File: config.mk
export PLATFORM = ihp-sg13g2
export DESIGN_NAME = uart_tx_arbiter
export DESIGN_NICKNAME = d
export VERILOG_FILES = /design/src/rtl/uart_tx_arbiter.sv
export SDC_FILE = /design/constraint.sdc
export NUM_CORES = 1
export LEC_CHECK = 0
export ABC_CLOCK_PERIOD_IN_PS = 1100
export BUFFER_PORTS_ARGS = -buffer_cell sg13g2_buf_2
export CAP_MARGIN = 10
export CORE_UTILIZATION = 30
export DETAILED_ROUTE_END_ITERATION = 7
export PLACE_DENSITY = 0.5
export RECOVER_POWER = 50
export SLEW_MARGIN = 25
export SYNTH_ARGS = -nofsm -noshare
export SYNTH_HDL_FRONTEND = slang
export SYNTH_SLANG_ARGS = --single-unit
File: constraint.sdc
create_clock -name clk -period 1.1 [get_ports clk]
set_input_delay 0.11 -clock clk [delete_from_list [all_inputs] [get_ports clk]]
set_output_delay 0.11 -clock clk [all_outputs]
set_load 0.05 [all_outputs]
File: src/rtl/uart_tx_arbiter.sv
// Round-robin arbiter sharing one uart_tx serializer among NUM_REQ byte producers.
// Optional macro UART_ARB_PRIO0_EN: requester 0 becomes strict high priority.
module uart_tx_arbiter #(
  parameter int NUM_REQ    = 4,
  parameter int CLK_FREQ   = 10000000,
  parameter int BAUDRATE   = 115200,
  parameter int GUARD_CLKS = 86
) (
  input  logic                 clk,
  input  logic                 rst,
  input  logic [NUM_REQ-1:0]   req_valid,
  input  logic [8*NUM_REQ-1:0] req_data,
  output logic [NUM_REQ-1:0]   req_ready,
  output logic [7:0]           tx_data,
  output logic                 tx_start,
  output logic                 busy,
  output logic [2:0]           grant_id
);

  localparam int CLKS_PER_BIT = CLK_FREQ / BAUDRATE;
  localparam int FRAME_CLKS   = 10 * CLKS_PER_BIT + GUARD_CLKS;
  localparam int IDX_W        = $clog2(NUM_REQ);
  localparam int CNT_W        = ($clog2(FRAME_CLKS + 1) > 16) ? $clog2(FRAME_CLKS + 1) : 16;

  typedef enum logic [1:0] {IDLE, START, HOLD} state_t;

  state_t             state, state_n;
  logic [IDX_W-1:0]   ptr, ptr_n, winner, idx;
  logic [IDX_W:0]     sum;
  logic               found;
  logic [NUM_REQ-1:0] cand;
  logic [CNT_W-1:0]   cnt, cnt_n;
  logic [NUM_REQ-1:0] ready_n;
  logic [7:0]         data_n;
  logic               start_n, busy_n;
  logic [2:0]         gid_n;

  // Winner search starts just after the last round-robin grant and wraps mod NUM_REQ.
  always_comb begin
    // NOTE: every combinational output gets a default first so no latch is inferred.
    cand   = req_valid;
    winner = '0;
    found  = 1'b0;
    sum    = '0;
    idx    = '0;
`ifdef UART_ARB_PRIO0_EN
    cand[0] = 1'b0;
`endif
    for (int off = 1; off <= NUM_REQ; off++) begin
      sum = {1'b0, ptr} + (IDX_W+1)'(off);
      if (sum >= (IDX_W+1)'(NUM_REQ)) sum = sum - (IDX_W+1)'(NUM_REQ);
      idx = IDX_W'(sum);
      if (!found && cand[idx]) begin
        winner = idx;
        found  = 1'b1;
      end
    end
`ifdef UART_ARB_PRIO0_EN
    if (req_valid[0]) begin
      winner = '0;
      found  = 1'b1;
    end
`endif
  end

  always_comb begin
    state_n = state;
    ptr_n   = ptr;
    cnt_n   = cnt;
    ready_n = '0;
    data_n  = tx_data;
    start_n = 1'b0;
    busy_n  = busy;
    gid_n   = grant_id;
    case (state)
      IDLE: begin
        if (found) begin
          data_n  = req_data[8*winner +: 8];
          ready_n = NUM_REQ'(1) << winner;
          gid_n   = 3'(winner);
          busy_n  = 1'b1;
          state_n = START;
`ifdef UART_ARB_PRIO0_EN
          // Requester-0 grants leave the round-robin order of the others untouched.
          if (winner != '0) ptr_n = winner;
`else
          ptr_n = winner;
`endif
        end
      end
      START: begin
        start_n = 1'b1;
        cnt_n   = CNT_W'(FRAME_CLKS - 2);
        state_n = HOLD;
      end
      HOLD: begin
        if (cnt == '0) begin
          busy_n  = 1'b0;
          state_n = IDLE;
        end else begin
          cnt_n = cnt - 1'b1;
        end
      end
      default: state_n = IDLE;
    endcase
  end

  always_ff @(posedge clk) begin
    // NOTE: sequential state uses non-blocking assignments so all registers update together.
    if (rst) begin
      state     <= IDLE;
      ptr       <= IDX_W'(NUM_REQ - 1);
      cnt       <= '0;
      req_ready <= '0;
      tx_data   <= 8'hFF;
      tx_start  <= 1'b0;
      busy      <= 1'b0;
      grant_id  <= 3'(NUM_REQ - 1);
    end else begin
      state     <= state_n;
      ptr       <= ptr_n;
      cnt       <= cnt_n;
      req_ready <= ready_n;
      tx_data   <= data_n;
      tx_start  <= start_n;
      busy      <= busy_n;
      grant_id  <= gid_n;
    end
  end

endmodule

# After elaboration in Yosys (flattened, before gate mapping)
# Cells that the tools add are included.
# Widths: inputs -> output; s select.
dict set report op_classes {
  n_addsub 9
  n_lt_le_gt_ge 8
  eq_ne 5
  shifts 2
  n_mux 29
  bitwise 2
  n_reduce_logical 15
}
# op n
set op_table {}
lappend op_table {{$pmux 16 s2} 1}
lappend op_table {{$shiftx 32x6->8} 1}
lappend op_table {{$mux 2} 10}
lappend op_table {{$logic_not 16->1} 1}
lappend op_table {{$mux 16} 1}
lappend op_table {{$sub 16x1->16 const B} 1}
lappend op_table {{$ge 3x3->1 const B} 4}
lappend op_table {{$lt 2x3->1 const B} 4}
lappend op_table {{$mux 1} 11}
lappend op_table {{$bmux 1 s2} 4}
lappend op_table {{$sub 2x1->2 const B} 4}
lappend op_table {{$add 2x2->3 const B} 2}
lappend op_table {{$ne 2x2->1 const B} 3}
lappend op_table {{$pmux 2 s3} 1}
lappend op_table {{$reduce_and 2->1} 3}
lappend op_table {{$reduce_bool 2->1} 2}
lappend op_table {{$shl 1x2->4 const A} 1}
lappend op_table {{$add 2x1->3 const B} 1}
lappend op_table {{$add 2x3->3 const B} 1}
lappend op_table {{$logic_and 1x1->1} 3}
lappend op_table {{$logic_not 1->1} 3}
lappend op_table {{$reduce_and 3->1} 1}
lappend op_table {{$reduce_or 3->1} 1}
lappend op_table {{$eq 2x1->1 const B} 1}
lappend op_table {{other kinds (4)} 5}
dict set report totals {
  regBits 34
  in_bits 38
  output_inout_bits 17
  wordCells 77
}

# Longest topological paths before layout
# Gate-level depths: netlist of the first run.
dict set report logic_depth {
  ltp_word 17
  depth_mapped 8
  ltp_nobuf 6
}

# Least setup slack after synthesis of the first run
# OpenSTA, ideal clock, no wires.
dict set report synth_timing {
  path_type {reg2reg}
  startpoint {register, netlist name grant_id[1]}
  endpoint {register tx_data[0]}
  setup_time_ns 0.122
  arrival_ns 1.191
  required_time_ns 0.978
  setup_slack_ns -0.214
  path_stages_with_launch 8
  path_buffers 1
  period_less_slack_ns 1.314
  cell_sequence {dfrbpq_1 nand2b_1 a21oi_1 o21ai_1 buf_4 mux2_1 a221oi_1 nand2_1}
}
# element line
set synth_lines {}
lappend synth_lines {{end signal, assigned} 124} ;# tx_data <= data_n;
lappend synth_lines {{end, declared} 14} ;# output logic [7:0] tx_data,

==> impl_metrics.yaml, run 1 <==
cts:
  cts_tree: "done"
  clock_sinks: 34
  path_clk_slew_ns: 0.04
  worst_skew_pair.late_latency_ns: 0.23
  numCtsBuffers: 9
  cts_buffer_depth: 2
  cts-root-buf: "buf_4"
  cts_htree_levels: 3
  hold_buffers: 0
detailed_routing:
  wl_metal4_um: 241
  wirelength_metal2_um: 4560
  wirelength_um: 8570
  drc: 0
  viasPerCell: 5.17
  wl_per_cell_um: 21.5
  wl_metal3_um: 3770
  drt_iter0_drc: 79
  top_layer: "Metal4"
  ant_nets: 0
  drt_first_pass_iters: 4
  via_count: 2063
status:
  violations: "setup timing"
  status: "finished with violations"
die:
  fp.dieH_um: 146
  dieArea_um2: 21300
  core_area_um2: 11700
  die_w_um: 146
  top_level_ports: 55
  std_cell_rows: 28
  nWellTaps: 0
  start_util: 0.316
synth:
  synth-main-ff-cell: "dfrbpq_1"
  synth-compound-area-share: 0.145
  syn_area_per_cell_um2: 15.6
  ys_types: 30
  synth-simple-area-share: 0.260
  synth_comb_area_leader: "simple AND/OR/NAND/NOR gates"
  synth-seq-cells: 34
  netlist_area_um2: 3690
  synth.yosys.warnings: 1
  synth_cells: 236
  yosysSeqAreaShare: 0.451
  synth_xor_area_frac: 0.00393
  synth_mux_area_frac: 0.0835
timing:
  fin_crit_sh: 1.10
  setup_ws_ns: -0.110
  slew_headroom: 0.906
  fanout_violations: 0
  fmax_ghz: 0.827
  finalHoldViolCount: 0
  setup_viol: 19
  rsz0062_at_grt: "yes"
  skew_ns: 0.00801
  report.final.slew_viol_count: 0
  fin_crit_ns: 1.21
  tns_ns: -1.15
  worstMarginPinSlew_ns: 0.235
placement:
  dpl_worst_slack_ns: -0.116
  placed_cells: 377
  place_congestion: 0.570
  place_hpwl_um: 6560
  portBuffers: 53
final_layout:
  nNetsFinal: 433
  drive_above_1_share: 0.236
  final_core_util: 0.447
  final_cells: 399
  syn2layout_area_growth_pct: 41.5
  diodes: 0
power:
  seqPwrFrac: 0.483
  p_sw_frac: 0.291
  peakVddDrop_uv: 7080
  power_frac_comb: 0.357
  p_switching_uw: 1170
  p_clk_frac: 0.160
  internal_power_uw: 2840
  power_per_cell_area_nw_per_um2: 768
  p_leak_uw: 0.422
critical_path:
  worstSetupStartpointType: "flip-flop"
  crit_chain: "nand2b_1 > a21oi_2 > o21ai_1 > buf_4 > mux2_1 > a221oi_1 > nand2_1"
  worstSetupPathType: "flip-flop to flip-flop"
  cp.buffers_inverters: 1
  required_ns: 1.21
  ff2ff_setup_slack_ns: -0.11
  crit_arrival_ns: 1.31
  slowest_stage: "dfrbpq_2"
  worstSetupEndpointType: "flip-flop"
  rr_worst_depth: 7
  r2r_start: "grant_id[1]"
  path_delay_family: "compound AO/OA/AOI/OAI gates"
  reg2reg_to: "tx_data[1]"
  crit_path_max_incr_delay_ns: 0.21
  path_max_fanout: 6
worst_hold_path:
  hold_class: "primary input to flip-flop"
  whs_path_depth: 4
  worstHoldEndpoint: "tx_data[6]"
  min_from: "req_data[6]"
global_route:
  grt_max_degree: 9
  grt_pass1_wl_um: 13300
  globalRouteOverflowTotal: 0
  first_global_vias: 2193
  antenna_found_initial: 0
  track_usage: 0.0556
job:
  max_cap_violations: 0
stage by stage:
stage / hold WS (ns) / area, µm² / power, µW
after floorplan: 0.239 / 3940 / 2760
after global placement: 0.309 / 4840 / 3200
after CTS: 0.144 / 5120 / 3950
after detailed placement: 0.309 / 4840 / 3210
final: 0.156 / 5220 / 4010
after global routing: 0.138 / 5220 / 4240
Yosys cell counts, types with 4 or more instances:
| cell type | instances | area (µm²) |
|---|---|---|
| mux2_1 | 17 | 308 |
| a22oi_1 | 4 | 43.4 |
| buf_1 | 8 | 58.1 |
| nor2b_1 | 6 | 54.4 |
| a21oi_1 | 20 | 181 |
| nor2_1 | 22 | 160 |
| a221oi_1 | 10 | 145 |
| o21ai_1 | 17 | 154 |
| dfrbpq_1 | 34 | 1670 |
| inv_1 | 9 | 49.0 |
| nor3_1 | 12 | 109 |
| or2_1 | 5 | 45.4 |
| nand2b_1 | 8 | 72.6 |
| nand3_1 | 11 | 99.8 |
| nand2_1 | 26 | 189 |
cell families (layout without fill, tap and decap cells):
| group | after synthesis | count (layout) |
|---|---|---|
| AO/OA/AOI/OAI | 52 | 52 |
| multiplexers | 17 | 17 |
| AND/OR/NAND/NOR | 107 | 107 |
| flip-flops | 34 | 34 |
| other | 2 | 35 |
| XOR/XNOR | 1 | 1 |
| buffers and inverters | 23 | 153 |
worst register-to-register path, stage by stage, from the launching register on:
cell,delay (ns)
dfrbpq_2,0.21
nand2b_1,0.09
a21oi_2,0.06
o21ai_1,0.19
buf_4,0.18
mux2_1,0.17
a221oi_1,0.13
nand2_1,0.07
final cells by class:
| class | count | area (µm²) |
|---|---|---|
| Fill cell | 757 | 6460 |
| Multi-Input combinational cell | 177 | 1950 |
| Sequential cell | 34 | 1670 |
| Timing Repair Buffer | 129 | 1130 |
| Tie cell | 35 | 254 |
| Clock buffer | 9 | 131 |
| Inverter | 9 | 49.0 |
| Clock inverter | 6 | 32.7 |
routing by layer:
metal / vias to the layer above / GRT usage
Metal1: 1149 / -
Metal2: 880 / 0.140
Metal3: 34 / 0.0881
Metal4: 0 / 0.000866
Metal5: - / 0
worst max path at each step:
stage                  from    endpoint  slack, ns  cells after the start
2_1_floorplan   grant_id[1]  tx_data[0]      -0.11                      7
3_3_place_gp   req_valid[3]  tx_data[4]      -0.11                      8
3_5_place_dp         cnt[1]     cnt[14]      -0.12                      7
4_1_cts         grant_id[1]  tx_data[4]      -0.07                      7
5_1_grt         grant_id[1]  tx_data[4]      -0.19                      7
6_report        grant_id[1]  tx_data[1]      -0.11                      7
sequential cells by signal, summed over array words and instances (netlist names):
register	flops
grant_id	2
busy	1
state	2
tx_data	8
tx_start	1
req_ready	4
cnt	16
cells in the final DEF, fill, tap and decap left out, types with 2 or more instances in the layout:
master	Yosys	layout
or3_1	2	2
buf_8	1	5
nand2_1	26	24
buf_4	3	14
nand2b_2	1	2
nand2b_1	8	7
a21oi_1	20	15
nor2b_1	6	6
nor2_1	22	17
dfrbpq_1	34	30
a22oi_1	4	4
a221oi_1	10	10
mux2_1	17	17
or2_1	5	5
tiehi	1	34
buf_1	8	75
inv_1	9	15
nor3_2	1	8
dfrbpq_2	0	4
and2_1	3	3
nor4_2	3	5
nand3b_1	3	3
nand2_2	0	2
nor3_1	12	5
o21ai_1	17	17
nand3_1	11	11
a21oi_2	0	5
buf_2	2	44
nor2_2	0	5
what timing repair did:
action / 4_1_cts / 5_1_grt
setup endpoints to repair: 22 / 31
setup buffers: 4 / 7
resized for setup: 14 / 19
pin swaps: 17 / 26
power by group through the flow:
| stage | Combinational [µW] | Clock, µW | Sequential, µW |
|---|---|---|---|
| 4_1_cts | 1340 | 672 | 1930 |
| 3_3_place_gp | 1250 | 0 | 1950 |
| 3_5_place_dp | 1260 | 0 | 1950 |
| 6_report | 1430 | 642 | 1940 |
| 2_1_floorplan | 657 | 0 | 2110 |
| 5_1_grt | 1560 | 735 | 1950 |
(Power assumes the default switching activity.)
==> run 2, diff against run 1 <==
CTS_CLUSTER_SIZE = 5   (was unset)
SKIP_CTS_REPAIR_TIMING = 1   (was unset)
==> run 2 against run 1 <==
- the flow still finishes with violations (setup timing)
- first-iteration DRC count increased by 6.3%
- clock power is 0.8% higher
- die area did not move
- sequential share of layout area is the same
==> impl_metrics.yaml, run 2 (synthesis gave the netlist of run 1 again) <==
cts:
  path_clk_slew_ns: 0.05
  clock_sinks: 34
  cts_htree_levels: 3
  cts-root-buf: "buf_4"
  worst_skew_pair.late_latency_ns: 0.23
  cts_buffer_depth: 2
  numCtsBuffers: 9
  cts_tree: "done"
final_layout:
  multi_input_area_um2: 1920
  n_fill_cell: 756
  drive_above_1_share: 0.224
  diodes: 0
  layout_commonest_cell: "buf_1"
  syn2layout_area_growth_pct: 41.5
  largest_register: "cnt"
  seq_area_um2: 1670
  finalInstanceArea_um2: 5220
  reg_top3: "cnt x16, tx_data x8, req_ready x4"
  nNetsFinal: 435
  largest_reg_flops: 16
  final_cell_mix: "buf_1, buf_2, tiehi, dfrbpq_1, nand2_1"
die:
  core_area_um2: 11700
  dieArea_um2: 21300
  nWellTaps: 0
  start_util: 0.316
  fp.dieH_um: 146
  std_cell_rows: 28
  top_level_ports: 55
  die_w_um: 146
global_route:
  first_global_vias: 2164
  grt_max_degree: 9
  track_usage: 0.0551
  grt_pass1_wl_um: 13200
  globalRouteOverflowTotal: 0
  antenna_found_initial: 0
detailed_routing:
  drt_first_pass_iters: 4
  wirelength_um: 8450
  drc: 0
  ant_nets: 0
  via_count: 2066
  wl_per_cell_um: 21.1
  viasPerCell: 5.15
  drt_iter0_drc: 84
timing:
  worstMarginPinSlew_ns: 0.234
  finalHoldViolCount: 0
  rsz0062_at_grt: "yes"
  fanout_violations: 0
  fmax_ghz: 0.851
  fin_crit_ns: 1.18
  report.final.slew_viol_count: 0
  setup_viol: 20
  skew_ns: 0.00903
  slew_headroom: 0.907
  setup_ws_ns: -0.0753
  fin_crit_sh: 1.07
  tns_ns: -0.655
critical_path:
  path_max_fanout: 6
  worstSetupPathType: "flip-flop to flip-flop"
  worstSetupStartpointType: "flip-flop"
  worstSetupEndpointType: "flip-flop"
  required_ns: 1.21
  crit_arrival_ns: 1.28
  ff2ff_setup_slack_ns: -0.08
power:
  p_total_uw: 4020
  p_leak_uw: 0.423
  power_per_cell_area_nw_per_um2: 769
  peakVddDrop_uv: 7540
worst_hold_path:
  hold_class: "primary input to flip-flop"
status:
  violations: "setup timing"
  status: "finished with violations"
job:
  max_cap_violations: 0
placement:
  portBuffers: 53
  dpl_worst_slack_ns: -0.116
  place_congestion: 0.570
  place_hpwl_um: 6560
  place_area_um2: 4840
-- run 2: cell count changes in the layout (fill, tap and decap cells not counted), sizes merged --
cell / previous run / this run
buf: 138 / 140
-- run 2: worst paths after layout --
kind                            cells past startpoint    endpoint   startpoint
worst min-delay path                                3     cnt[15]          rst
worst max-delay path                                8  tx_data[1]  grant_id[1]
worst min register to register                      2        busy         busy
worst max register to register                      8  tx_data[1]  grant_id[1]
-- run 2: critical path, stage by stage (launching register included) --
cell,delay [ns]
dfrbpq_2,0.20
mux2_1,0.16
a22oi_1,0.08
o21ai_1,0.09
buf_2,0.11
buf_8,0.08
mux2_1,0.12
a221oi_1,0.13
nand2_1,0.07
-- run 2: routing by layer --
metal	up-vias	wire length, µm	part of all wire	GRT usage
Metal5	-	0	0	0
Metal4	0	173	0.020	0.000866
Metal3	38	3770	0.45	0.0883
Metal2	874	4510	0.53	0.137
Metal1	1154	-	-	-
-- run 2: power by group --
| group | internal, µW | total [µW] | switching (µW) |
|---|---|---|---|
| Clock | 316 | 647 | 330 |
| Combinational | 670 | 1440 | 765 |
| Sequential | 1870 | 1930 | 62.9 |
-- run 2: area by class of cell --
class	instances	area share
multi-input combinational	177	0.367
sequential	34	0.320
timing repair buffer	131	0.223
tie	35	0.0486
clock buffer	9	0.0250
inverter	9	0.00938
clock inverter	6	0.00625
-- run 2: stage by stage --
step                 util  hold slack [ns]  instances
global route        0.447            0.138        401
detailed placement  0.414            0.309        377
finish              0.447            0.153        401
floorplan               -            0.239        269
global placement    0.414            0.309        377
CTS                 0.428            0.144        392
==> run 3, diff against run 2 <==
PLACE_DENSITY = 0.59   (was 0.5)
==> run 3 against run 2 <==
- the run still ends with setup timing unresolved
- clock skew shrank 0.0036 ns
- worst setup slack got worse by 0.0061 ns
- cell area fell by 4.0%
==> impl_metrics.yaml, run 3 (synthesis gave the netlist of run 1 again) <==
status:
  status: "finished with violations"
  violations: "setup timing"
critical_path:
  rr_worst_depth: 7
  crit_path_max_incr_delay_ns: 0.19
  worstSetupPathType: "flip-flop to flip-flop"
  reg2reg_to: "cnt[10]"
  worstSetupEndpointType: "flip-flop"
  ff2ff_setup_slack_ns: -0.08
  path_delay_family: "simple AND/OR/NAND/NOR gates"
  r2r_start: "cnt[1]"
  crit_path_start: "cnt[1]"
  cp_common_cell: "buf_2"
  cp.buffers_inverters: 2
  worstSetupStartpointType: "flip-flop"
  required_ns: 1.18
  slowest_stage: "dfrbpq_2"
  crit_chain: "nor4_2 > nand3_1 > buf_2 > nor3_2 > buf_2 > a21oi_2 > o21ai_1"
  crit_arrival_ns: 1.27
  crit_cells: 7
  path_max_fanout: 4
  crit_end: "cnt[10]"
detailed_routing:
  drc: 0
  viasPerCell: 5.24
  ant_nets: 0
  drt_iter0_drc: 109
  wl_per_cell_um: 21.3
  wirelength_um: 8140
  drt_first_pass_iters: 4
  via_count: 2001
timing:
  fin_crit_sh: 1.07
  setup_viol: 20
  rsz0062_at_grt: "yes"
  report.final.slew_viol_count: 0
  skew_ns: 0.00546
  fanout_violations: 0
  slew_headroom: 0.897
  fin_crit_ns: 1.18
  setup_ws_ns: -0.0814
  finalHoldViolCount: 0
  fmax_ghz: 0.846
  worstMarginPinSlew_ns: 0.259
final_layout:
  largest_register: "cnt"
  diodes: 0
  largest_reg_flops: 16
  nNetsFinal: 416
  final_cell_mix: "buf_1, buf_2, tiehi, dfrbpq_1, nand2_1"
  layout_commonest_cell: "buf_1"
  syn2layout_area_growth_pct: 35.8
  reg_top3: "cnt x16, tx_data x8, req_ready x4"
  final_cells: 382
  finalInstanceArea_um2: 5020
  drive_above_1_share: 0.230
cts:
  path_clk_slew_ns: 0.04
  worst_skew_pair.late_latency_ns: 0.22
  cts_buffer_depth: 2
  numCtsBuffers: 9
  cts_htree_levels: 3
  cts-root-buf: "buf_4"
  clock_sinks: 34
  cts_tree: "done"
global_route:
  globalRouteOverflowTotal: 0
  first_global_vias: 2136
  antenna_found_initial: 0
  grt_pass1_wl_um: 12700
  track_usage: 0.0524
  grt_max_degree: 9
placement:
  portBuffers: 53
  place_area_um2: 4710
  place_hpwl_um: 6210
  placed_cells: 362
  dpl_worst_slack_ns: -0.115
  place_congestion: 0.584
die:
  die_w_um: 146
  nWellTaps: 0
  std_cell_rows: 28
  core_area_um2: 11700
  dieArea_um2: 21300
  start_util: 0.316
  fp.dieH_um: 146
  top_level_ports: 55
worst_hold_path:
  min_from: "rst"
  hold_class: "primary input to flip-flop"
power:
  seqPwrFrac: 0.502
  p_clk_frac: 0.161
  p_sw_frac: 0.286
  p_leak_uw: 0.434
  power_frac_comb: 0.337
  peakVddDrop_uv: 6310
  p_switching_uw: 1100
  power_per_cell_area_nw_per_um2: 768
  internal_power_uw: 2750
job:
  max_cap_violations: 0
-- run 3: area by class of cell --
cell class	count	area [µm²]
tie	35	254
clock inverter	6	32.7
sequential	34	1670
inverter	9	49.0
clock buffer	9	131
timing repair buffer	112	956
fill	748	6670
multi-input combinational	177	1920
-- run 3: through the flow --
step	hold WS [ns]	util	setup TNS, ns	total power (µW)
floorplan	0.239	-	-0.766	2760
global placement	0.305	0.403	-0.500	3130
detailed placement	0.306	0.403	-0.940	3140
CTS	0.126	0.417	-1.13	3770
global route	0.130	0.429	-2.84	4070
finish	0.122	0.429	-0.864	3850
-- run 3: per-layer routing --
| layer | GRT usage | wire [µm] |
|---|---|---|
| Metal3 | 0.0889 | 3700 |
| Metal2 | 0.125 | 4290 |
| Metal5 | 0 | 0 |
| Metal4 | 0 | 146 |
-- run 3: power groups by stage --
stage	sequential, µW	clock [µW]	combinational [µW]
5_1_grt	1950	692	1430
4_1_cts	1930	646	1190
3_5_place_dp	1950	0	1190
3_3_place_gp	1950	0	1180
6_report	1930	619	1300
2_1_floorplan	2110	0	657
-- run 3: worst register-to-register path, stage by stage (launching register included) --
cell      delay (ns)
dfrbpq_2        0.19
nor4_2          0.18
nand3_1         0.18
buf_2           0.12
nor3_2          0.11
buf_2           0.11
a21oi_2         0.05
o21ai_1         0.11
-- run 3: how the worst min path moves through the flow --
stage | to | slack, ns | cells past startpoint
finish | state[0] | 0.12 | 2
global placement | busy | 0.30 | 2
global route | state[0] | 0.13 | 2
floorplan | cnt[11] | 0.24 | 2
CTS | state[0] | 0.13 | 2
detailed placement | busy | 0.31 | 2
